**src/rtl/sl_cdc_rx_buffer.sv**
```systemverilog
`default_nettype none
// ============================================================================
// Module   : sl_cdc_rx_buffer
// Purpose  : Read-domain receive buffer behind the sector-logic CDC
//            synchroniser. Words whose tag bit (MSB) is set are queued in a
//            first-word-fall-through FIFO and offered downstream through a
//            valid/ready handshake. Words that arrive while the FIFO is full
//            and nothing is being popped are dropped, and the drop is counted
//            and flagged.
// Ports    : clk, rst            - single clock, async active-high reset
//            data_in             - tagged word {valid, payload}
//            data_out[_valid]    - head payload (zero when empty) / head valid
//            data_out_ready      - downstream accepts head this cycle
//            occupancy           - stored entries, 0..DEPTH
//            high_water          - peak occupancy since reset / clear_stats
//            overflow_flag/_cnt  - sticky drop flag / saturating drop count
//            clear_stats         - clears flag, count, and rebases high_water
// Revision : 1.0 - initial release
// ============================================================================
module sl_cdc_rx_buffer #(
  parameter int WIDTH     = 193,
  parameter int DEPTH     = 8,
  parameter int CNT_WIDTH = 16
) (
  input  logic                       clk,
  input  logic                       rst,
  input  logic [WIDTH-1:0]           data_in,
  output logic [WIDTH-2:0]           data_out,
  output logic                       data_out_valid,
  input  logic                       data_out_ready,
  output logic [$clog2(DEPTH+1)-1:0] occupancy,
  output logic [$clog2(DEPTH+1)-1:0] high_water,
  output logic                       overflow_flag,
  output logic [CNT_WIDTH-1:0]       overflow_cnt,
  input  logic                       clear_stats
);

  localparam int PW = WIDTH - 1;           // payload width
  localparam int AW = $clog2(DEPTH);       // storage index width
  localparam int OW = $clog2(DEPTH + 1);   // occupancy width (AW+1 for pow2)

  // Storage is deliberately not reset: the output is gated by the valid
  // flag, so stale contents are never visible.
  logic [PW-1:0]        mem_q [DEPTH];

  // One extra pointer bit separates full from empty when the indices match.
  logic [AW:0]          wr_ptr_q, wr_ptr_d;
  logic [AW:0]          rd_ptr_q, rd_ptr_d;
  logic [OW-1:0]        hw_q, hw_d;
  logic                 ovf_flag_q, ovf_flag_d;
  logic [CNT_WIDTH-1:0] ovf_cnt_q, ovf_cnt_d;

  logic [OW-1:0]        occ;
  logic [OW-1:0]        occ_d;
  logic                 full, empty;
  logic                 push_req, pop, wr_en, drop;

  assign occ      = OW'(wr_ptr_q - rd_ptr_q);
  assign full     = (occ == OW'(DEPTH));
  assign empty    = (occ == '0);
  assign push_req = data_in[WIDTH-1];
  assign pop      = ~empty & data_out_ready;
  // A pop frees the head slot in the same edge, so a full FIFO can still
  // take the incoming word when the consumer is draining.
  assign wr_en    = push_req & (~full | pop);
  assign drop     = push_req & full & ~pop;

  always_comb begin
    wr_ptr_d   = wr_ptr_q;
    rd_ptr_d   = rd_ptr_q;
    hw_d       = hw_q;
    ovf_flag_d = ovf_flag_q;
    ovf_cnt_d  = ovf_cnt_q;

    if (wr_en) wr_ptr_d = wr_ptr_q + 1'b1;
    if (pop)   rd_ptr_d = rd_ptr_q + 1'b1;
    occ_d = OW'(wr_ptr_d - rd_ptr_d);

    // clear_stats rebases the peak to the post-edge fill level and takes
    // priority over a simultaneous drop.
    if (clear_stats) begin
      hw_d       = occ_d;
      ovf_flag_d = 1'b0;
      ovf_cnt_d  = '0;
    end else begin
      if (occ_d > hw_q) hw_d = occ_d;
      if (drop) begin
        ovf_flag_d = 1'b1;
        if (~&ovf_cnt_q) ovf_cnt_d = ovf_cnt_q + 1'b1;
      end
    end
  end

  always_ff @(posedge clk or posedge rst) begin
    if (rst) begin
      wr_ptr_q   <= '0;
      rd_ptr_q   <= '0;
      hw_q       <= '0;
      ovf_flag_q <= 1'b0;
      ovf_cnt_q  <= '0;
    end else begin
      wr_ptr_q   <= wr_ptr_d;
      rd_ptr_q   <= rd_ptr_d;
      hw_q       <= hw_d;
      ovf_flag_q <= ovf_flag_d;
      ovf_cnt_q  <= ovf_cnt_d;
    end
  end

  always_ff @(posedge clk) begin
    if (wr_en) mem_q[wr_ptr_q[AW-1:0]] <= data_in[PW-1:0];
  end

  assign data_out_valid = ~empty;
  assign data_out       = empty ? '0 : mem_q[rd_ptr_q[AW-1:0]];
  assign occupancy      = occ;
  assign high_water     = hw_q;
  assign overflow_flag  = ovf_flag_q;
  assign overflow_cnt   = ovf_cnt_q;

endmodule
`default_nettype wire

```
**config.mk**
```make
export PLATFORM = asap7
export DESIGN_NAME = sl_cdc_rx_buffer
export DESIGN_NICKNAME = d
export VERILOG_FILES = /design/src/rtl/sl_cdc_rx_buffer.sv
export SDC_FILE = /design/constraint.sdc
export NUM_CORES = 1
export LEC_CHECK = 0
export BUFFER_PORTS_ARGS = -buffer_cell BUFx3_ASAP7_75t_R
export CORE_MARGIN = 1
export CORE_UTILIZATION = 57
export CORNER = BC
export CTS_BUF_LIST = BUFx4_ASAP7_75t_R BUFx8_ASAP7_75t_R
export CTS_CLUSTER_SIZE = 30
export DETAILED_ROUTE_END_ITERATION = 8
export MAX_ROUTING_LAYER = M5
export PLACE_DENSITY_LB_ADDON = 0.15
export SLEW_MARGIN = 20
export SYNTH_ARGS = -nofsm -noshare
export SYNTH_HDL_FRONTEND = slang
export SYNTH_SLANG_ARGS = --single-unit
```
**constraint.sdc**
```tcl
# times in ps, capacitances in fF
create_clock -name clk -period 510 [get_ports clk]
set_input_delay 51 -clock clk [delete_from_list [all_inputs] [get_ports clk]]
set_output_delay 51 -clock clk [all_outputs]
set_load 10 [all_outputs]
```
==> impl_metrics.ini, run 1 <==
[floorplanning]
coreArea_sq_um = 1808
ios = 415
num_rows = 157
dieArea_sq_um = 2001
dieWidth_um = 44.74
die_h_um = 44.74
start_util_pct = 57.57

[cts]
clock-sinks = 1565
htreeDepth = 4
cts-root-buf = BUFx8
clk_path_buf_depth = 3
cts_tree = done
clk_pin_slew_worst_paths_ps = 12
clock_latency_ps = 86
cts_made_buffers = 179

[timing]
maxSlewViolCount = 78
worst_pin_slew_ps = 469.0
worst_slack_ps = -68.59
slew_headroom_pct = -46.56
finalHoldViolations = 0
period_minus_slack_ps = 578.6
setup_violations = 78
rsz0062_at_grt = yes
finalCritPeriodShare_pct = 113.4
fmax_ghz = 1.728
finClkSkew_ps = 6.618

[finish]
final_util_pct = 65.10
post_route_cells_drive_above_1_share_pct = 26.67
area_delta_synth_final_pct = 13.09
finalNetCount = 9480
insertedDiodeCount = 0

[synthesis]
syn_area_per_cell_sq_um = 0.1237
yosys_register_bits = 1565
async_reset_ff_share_pct = 1.853
synth_cell_type_count = 41
synth_seq_area_share_pct = 44.08
synthCells = 8414
ys.flop_type = DFFHQNx1
synth_warnings = 1
synth_area_sq_um = 1041

[global_routing]
grt_first_pass_wirelength_um = 34400
grt_use_total_pct = 16.95
grt_max_degree = 164
grt_pass1_vias = 66170
overflow = 0

[setup_path]
critPathRequiredTime_ps = 459
crit_path_max_fanout = 167
worstSetupEndpointType = primary output
r2r_cells = 11
critPathKind = register to primary output
worst_setup_path_start_kind = register
crit_arrival_ps = 528

[placement]
place.gp.congestion = 0.6087
io_buffers = 414
hpwl_um = 12310

[detailed_routing]
drt.antenna.violating_nets = 0
drt-initial-drc-count = 1515
vias = 73500
viasPerCell = 7.495
wl_um = 22810
drc = 0
wl_per_cell_um = 2.326
dr.pass1.iters = 4

[hold_path]
hold_depth = 4
worstHoldPathType = input port to register

[run_status]
violations = max-slew violations, negative setup slack
status = finished, violations left

[job]
drv_cap = 0
==> cells by family (layout without fill, tap and decap cells) <==
| group | after synthesis | in the layout | share of synthesized area, % |
|---|---|---|---|
| AND/OR/NAND/NOR | 2973 | 2973 | 25.02 |
| AO/OA/AOI/OAI | 2368 | 2368 | 22.34 |
| flip-flops | 1565 | 1565 | 44.08 |
| XOR/XNOR | 23 | 23 | 0.3599 |
| adder cells (fa/ha/maj) | 2 | 2 | 0.03922 |
| other | 1 | 29 | 0.004202 |
| buffers and inverters | 1482 | 2454 | 8.150 |
==> path summary, 6_finish.rpt <==
kind	slack [ps]	to	startpoint
max	-69	data_out[27]	rd_ptr_q[0]
min	11	mem_q[4][169]	data_in[169]
max reg2reg	1	high_water[0]	rd_ptr_q[0]
min reg2reg	40	overflow_flag	overflow_flag
max in group asynchronous	457	wr_ptr_q[2]	rst
min in group asynchronous	13	overflow_cnt[2]	rst
==> flip-flops by register name, summed over array words and instances (netlist names) <==
register       count
overflow_flag      1
overflow_cnt      16
mem_q           1536
rd_ptr_q           4
high_water         4
wr_ptr_q           4
==> metal layers <==
metal / vias to the layer above / track usage, % / wire length (um)
M7: - / - / 0
M2: 39710 / 31.66 / 8942
M3: 3826 / 26.65 / 11080
M5: 0 / 2.594 / 622
M6: 0 / - / 0
M1: 29410 / - / -
M4: 553 / 2.610 / 2169
==> cell usage in the layout, fill, tap and decap left out, types with 8 or more instances in the layout <==
cell         instances
BUFx2              716
BUFx8              227
TIEHIx1             29
OAI21x1              8
INVx1              805
BUFx16f             24
BUFx24              11
BUFx3              481
OA211x2            779
AND3x1             194
NAND2x1            767
BUFx12f             14
NOR2x1            1547
BUFx6f              71
BUFx4               75
OR4x1               10
AND2x2              14
XNOR2x2             16
AO21x1            1546
AND3x4               8
NAND2x2             16
DFFHQNx1          1536
DFFASRHQNx1         29
OR3x1              401
==> area by class of cell <==
type / instances / area, sq um
repair buffers: 1331 / 122.9
inverters: 809 / 35.56
clock buffers: 298 / 46.74
multi-input cells: 5366 / 499.3
well taps: 393 / 11.46
fillers: 9304 / 631.1
flip-flops and latches: 1565 / 458.9
clock inverters: 16 / 1.225
tie cells: 29 / 1.268
==> cells in the mapped netlist (5+ instances only) <==
master / number / share of area, %
NOR2x1: 1548 / 13
AO21x1: 1546 / 13
DFFHQNx1: 1536 / 43
INVx1: 806 / 3.4
NAND2x1: 783 / 6.6
OA211x2: 779 / 8.7
BUFx2: 666 / 4.7
OR3x1: 401 / 3.4
AND3x1: 204 / 1.7
DFFASRHQNx1: 29 / 1.1
AND2x2: 15 / 0.13
XNOR2x2: 15 / 0.23
OR4x1: 10 / 0.098
OAI21x1: 8 / 0.090
AOI21x1: 7 / 0.078
AO211x2: 6 / 0.13
OA21x2: 5 / 0.049
==> worst max-delay path: stages (launching register included) <==
cell	delay [ps]
DFFASRHQNx1	42
BUFx6f	18
BUFx3	15
BUFx12f	20
BUFx16f	78
OA211x2	42
OR3x1	22
AND3x1	19
BUFx3	24
==> through the flow <==
stage	setup WS, ps	area (sq um)	hold WS [ps]	std cells	TNS [ps]
6_report	-68.59	1177	11.26	9807	-3826
2_1_floorplan	-0.8021	1042	38.32	8442	-0.8021
3_3_place_gp	-6.149	1058	39.40	8701	-27.62
3_5_place_dp	-7.239	1059	40.08	8703	-12.41
4_1_cts	-2.513	1164	0.1101	9749	-4.899
5_1_grt	-84.59	1177	2.053	9807	-5384
==> timing repair <==
item | CTS | global route
hold endpoints to repair | 1550 | 0
setup buffers | 6 | 33
hold buffers | 716 | 0
cloned | 10 | 22
endpoints found under the setup margin | 179 | 163
gates resized for setup | 52 | 89
pin swaps | 49 | 50
Power of run 1 is not shown: default switching activity piles up to over one toggle a cycle in this logic, so the estimate is an artifact.
==> inputs of run 2 (changes only) <==
--- a/config.mk
+++ b/config.mk
@@ -13,7 +13,7 @@
 export CTS_CLUSTER_SIZE = 30
 export DETAILED_ROUTE_END_ITERATION = 8
 export MAX_ROUTING_LAYER = M5
-export PLACE_DENSITY_LB_ADDON = 0.15
+export PLACE_DENSITY = 0.88
 export SLEW_MARGIN = 20
 export SYNTH_ARGS = -nofsm -noshare
 export SYNTH_HDL_FRONTEND = slang
==> impl_metrics.ini, run 2 (synthesis results as in run 1) <==
[detailed_routing]
drt-initial-drc-count = 1920
drc = 0
wl_um = 22920
vias = 75590
wl_per_cell_um = 2.339
dr.pass1.iters = 6
drt.antenna.violating_nets = 0
viasPerCell = 7.713

[cts]
cts-root-buf = BUFx8
clock-sinks = 1565
cts_tree = done
cts_made_buffers = 175
clk_pin_slew_worst_paths_ps = 12
clock_latency_ps = 86
htreeDepth = 4
clk_path_buf_depth = 3

[setup_path]
worst_setup_path_start_kind = register
worstSetupEndpointType = primary output
r2r_cells = 20
rr_endpoint = high_water[0]
crit_path_max_fanout = 173
r2r-start = rd_ptr_q[0]
critPathKind = register to primary output
r2r_slack_ps = 37
crit_arrival_ps = 498
critPathRequiredTime_ps = 459

[run_status]
violations = negative setup slack
status = finished, violations left

[global_routing]
overflow = 0
grt_max_degree = 174
grt_first_pass_wirelength_um = 35240
grt_pass1_vias = 69550
grt_use_total_pct = 17.18

[job]
drv_cap = 0

[placement]
io_buffers = 414
hpwl_um = 12840
place.gp.congestion = 0.6083

[timing]
worst_slack_ps = -39.34
worst_pin_slew_ps = 302.7
finClkSkew_ps = 7.226
period_minus_slack_ps = 549.3
maxSlewViolCount = 0
fmax_ghz = 1.820
finalCritPeriodShare_pct = 107.7
setup_violations = 56
finalHoldViolations = 0
rsz0062_at_grt = yes
slew_headroom_pct = 5.419

[finish]
final_common_cell = NOR2x1
final_util_pct = 64.48
largest_reg_flops = 1536
area_delta_synth_final_pct = 12.01
insertedDiodeCount = 0
finalNetCount = 9475
post_route_cells_drive_above_1_share_pct = 26.44
fill_cells = 7547
mostFrequentLayoutCells = 1548 x NOR2x1, 1546 x AO21x1, 1536 x DFFHQNx1, 805 x INVx1, 781 x NAND2x1

[floorplanning]
dieArea_sq_um = 2001
ios = 415
die_h_um = 44.74
num_rows = 157
start_util_pct = 57.57
coreArea_sq_um = 1808
dieWidth_um = 44.74

[hold_path]
worstHoldPathType = input port to async pin
run 2: final cells by class:
class	count	area, sq um	share of cell area [%]
Multi-Input combinational cell	5366	498.4	42.74
Sequential cell	1565	458.9	39.36
Timing Repair Buffer	1330	114.2	9.798
Clock buffer	278	43.46	3.728
Inverter	809	35.53	3.047
Tap cell	393	11.46	0.9828
Clock inverter	30	2.756	0.2363
Tie cell	29	1.268	0.1088
run 2: routing by layer:
layer | part of all wire [%] | global-route usage (%) | routed length, um | vias to the layer above
M2 | 33 | 30.59 | 7664 | 40220
M1 | - | - | - | 29400
M4 | 14 | 3.194 | 3227 | 585
M6 | 0 | - | 0 | 0
M5 | 2.6 | 2.407 | 586 | 0
M3 | 50 | 27.95 | 11440 | 5387
M7 | 0 | - | 0 | -
run 2: worst max-delay path, cell delays in order, from the launching register on:
cell         delay, ps
DFFASRHQNx1         42
BUFx6f              18
BUFx6f              31
BUFx12f             49
OA211x2             68
OR3x1               27
AND3x1              18
BUFx3               22
run 2: repair_timing:
item / CTS / global route
hold buffers: 750 / 0
setup buffers: 3 / 14
setup endpoints to repair: 124 / 121
endpoints found under the hold margin: 1550 / 0
cloned: 1 / 13
resized for setup: 28 / 45
pin swaps: 2 / 2
run 2: worst max-delay path by stage:
stage	startpoint	end	slack, ps	depth (start not counted)
after floorplan	rd_ptr_q[0]	high_water[0]	-0.8	20
after global placement	rd_ptr_q[0]	high_water[0]	-0.1	18
after detailed placement	rd_ptr_q[0]	high_water[0]	-14	18
after CTS	rd_ptr_q[0]	data_out[169]	0.3	7
after global routing	rd_ptr_q[0]	data_out[169]	-20	7
final	rd_ptr_q[0]	data_out[169]	-39	7
run 2: through the flow:
stage / setup TNS, ps / instances / hold WS [ps] / area [sq um] / worst slack (ps)
3_3_place_gp: -0.1387 / 8707 / 39.27 / 1057 / -0.1387
2_1_floorplan: -0.8021 / 8442 / 38.32 / 1042 / -0.8021
5_1_grt: -319.8 / 9800 / 3.279 / 1166 / -19.97
6_report: -953.2 / 9800 / 9.925 / 1166 / -39.34
3_5_place_dp: -26.51 / 8708 / 39.79 / 1057 / -14.41
4_1_cts: 0 / 9770 / 0.04560 / 1160 / 0.2657
Power of run 2 is left out for the same reason.
==> inputs of run 3 (changes only) <==
--- a/config.mk
+++ b/config.mk
@@ -6,7 +6,7 @@
 export NUM_CORES = 1
 export LEC_CHECK = 0
 export BUFFER_PORTS_ARGS = -buffer_cell BUFx3_ASAP7_75t_R
-export CORE_MARGIN = 1
+export CORE_MARGIN = 2
 export CORE_UTILIZATION = 57
 export CORNER = BC
 export CTS_BUF_LIST = BUFx4_ASAP7_75t_R BUFx8_ASAP7_75t_R
@@ -14,6 +14,7 @@
 export DETAILED_ROUTE_END_ITERATION = 8
 export MAX_ROUTING_LAYER = M5
 export PLACE_DENSITY = 0.88
+export SKIP_CTS_REPAIR_TIMING = 1
 export SLEW_MARGIN = 20
 export SYNTH_ARGS = -nofsm -noshare
 export SYNTH_HDL_FRONTEND = slang
==> impl_metrics.ini, run 3 (synthesis results as in run 1) <==
[setup_path]
critPathMostFrequentCell = BUFx6f
critical-path-max-stage-delay_ps = 85
critPathRequiredTime_ps = 459
critPathKind = register to primary output
worstSetupEndpointType = primary output
crit_path_max_fanout = 154
worst_setup_path_start_kind = register
cp_slowest_cell = OA211x2
crit_path_cell_trace = INVx6 > BUFx6f > BUFx6f > OA211x2 > OR3x1 > AND3x1 > BUFx3
critical_path_buf_inv_count = 4
crit_arrival_ps = 558
path_delay_family = buffers and inverters

[cts]
cts-root-buf = BUFx8
clk_path_buf_depth = 3
clock_latency_ps = 86
clock-sinks = 1565
clk_pin_slew_worst_paths_ps = 12
cts_made_buffers = 175
cts_tree = done
htreeDepth = 4

[placement]
pre_cts_ws_ps = -5.571
hpwl_um = 13120
place.gp.congestion = 0.6033
post_dp_cell_area_sq_um = 1057
io_buffers = 414

[finish]
finalNetCount = 9140
area_delta_synth_final_pct = 9.898
final_common_cell = NOR2x1
post_route_cells_drive_above_1_share_pct = 23.72
mostFrequentLayoutCells = 1548 x NOR2x1, 1546 x AO21x1, 1536 x DFFHQNx1, 805 x INVx1, 781 x NAND2x1
final_util_pct = 63.26
insertedDiodeCount = 0
stdcell_area_sq_um = 1144
largest_reg_flops = 1536

[detailed_routing]
vias = 73320
drc = 0
wl_um = 22500
dr.pass1.iters = 6
wl_per_cell_um = 2.376
drt.antenna.violating_nets = 0
viasPerCell = 7.744
drt-initial-drc-count = 1931
dr_wl_m4_um = 3178
m3WireLength_um = 10900
wl_m2_um = 7790

[floorplanning]
ios = 415
num_rows = 157
dieArea_sq_um = 2184
dieWidth_um = 46.74
start_util_pct = 57.57
coreArea_sq_um = 1808
die_h_um = 46.74

[global_routing]
overflow = 0
grt_pass1_vias = 64520
use_m3_pct = 23.33
grt_util_m2_pct = 27.19
grt_use_total_pct = 15.11
busiest_layer = M2
grt_max_degree = 174
use_m4_pct = 3.475
grt_first_pass_wirelength_um = 33530

[timing]
hold-worst-slack_ps = 8.529
maxSlewViolCount = 128
finalHoldViolations = 0
period_minus_slack_ps = 608.5
finalCritPeriodShare_pct = 119.3
worst_pin_slew_ps = 451.9
setup_violations = 151
worst_slack_ps = -98.52
fmax_ghz = 1.643
slew_headroom_pct = -41.23
finClkSkew_ps = 5.693
rsz0062_at_grt = yes

[job]
drv_cap = 0

[run_status]
status = finished, violations left
violations = max-slew violations, negative setup slack

[hold_path]
worstHoldPathType = input port to register
==> run 3: cell count changes in the layout (fill, tap and decap cells not counted), sizes merged <==
cell | before | now
BUF | 1608 | 1276
INV | 837 | 833
CKINVDC | 2 | 6
==> run 3: tightest hold or removal path, cell delays in order <==
cell    delay, ps
BUFx2          10
BUFx3          11
BUFx2          18
AO21x1         17
==> run 3: metal layers <==
metal / share of wire [%] / up-vias
M6: 0 / 0
M7: 0 / -
M3: 48 / 4882
M1: - / 28730
M4: 14 / 561
M5: 2.8 / 0
M2: 35 / 39150
==> run 3: stage by stage <==
step	std cells	TNS [ps]
6_report	9468	-7151
5_1_grt	9468	-5252
4_1_cts	9023	-1748
3_5_place_dp	8712	-9.916
3_3_place_gp	8712	-8.407
2_1_floorplan	8442	-0.8021
==> run 3: layout make-up <==
cell class                 count  area (sq um)
sequential                  1565         458.9
fill                        7836         664.3
multi-input combinational   5366         498.1
timing repair buffer         995         90.08
tap                          393         11.46
inverter                     809         35.53
clock buffer                 281         44.86
tie                           29         1.268
clock inverter                30         3.820
==> run 3: worst paths after layout <==
check	start	end	slack (ps)	depth (start not counted)
setup / recovery	rd_ptr_q[0]	data_out[190]	-99	7
hold / removal	data_in[55]	mem_q[6][55]	9	4
setup reg to reg	rd_ptr_q[0]	high_water[2]	6	11
hold reg to reg	overflow_cnt[15]	overflow_cnt[15]	41	1
max in group asynchronous	rst	rd_ptr_q[0]	457	2
min in group asynchronous	rst	overflow_cnt[1]	13	2
Power of run 3 is left out for the same reason.
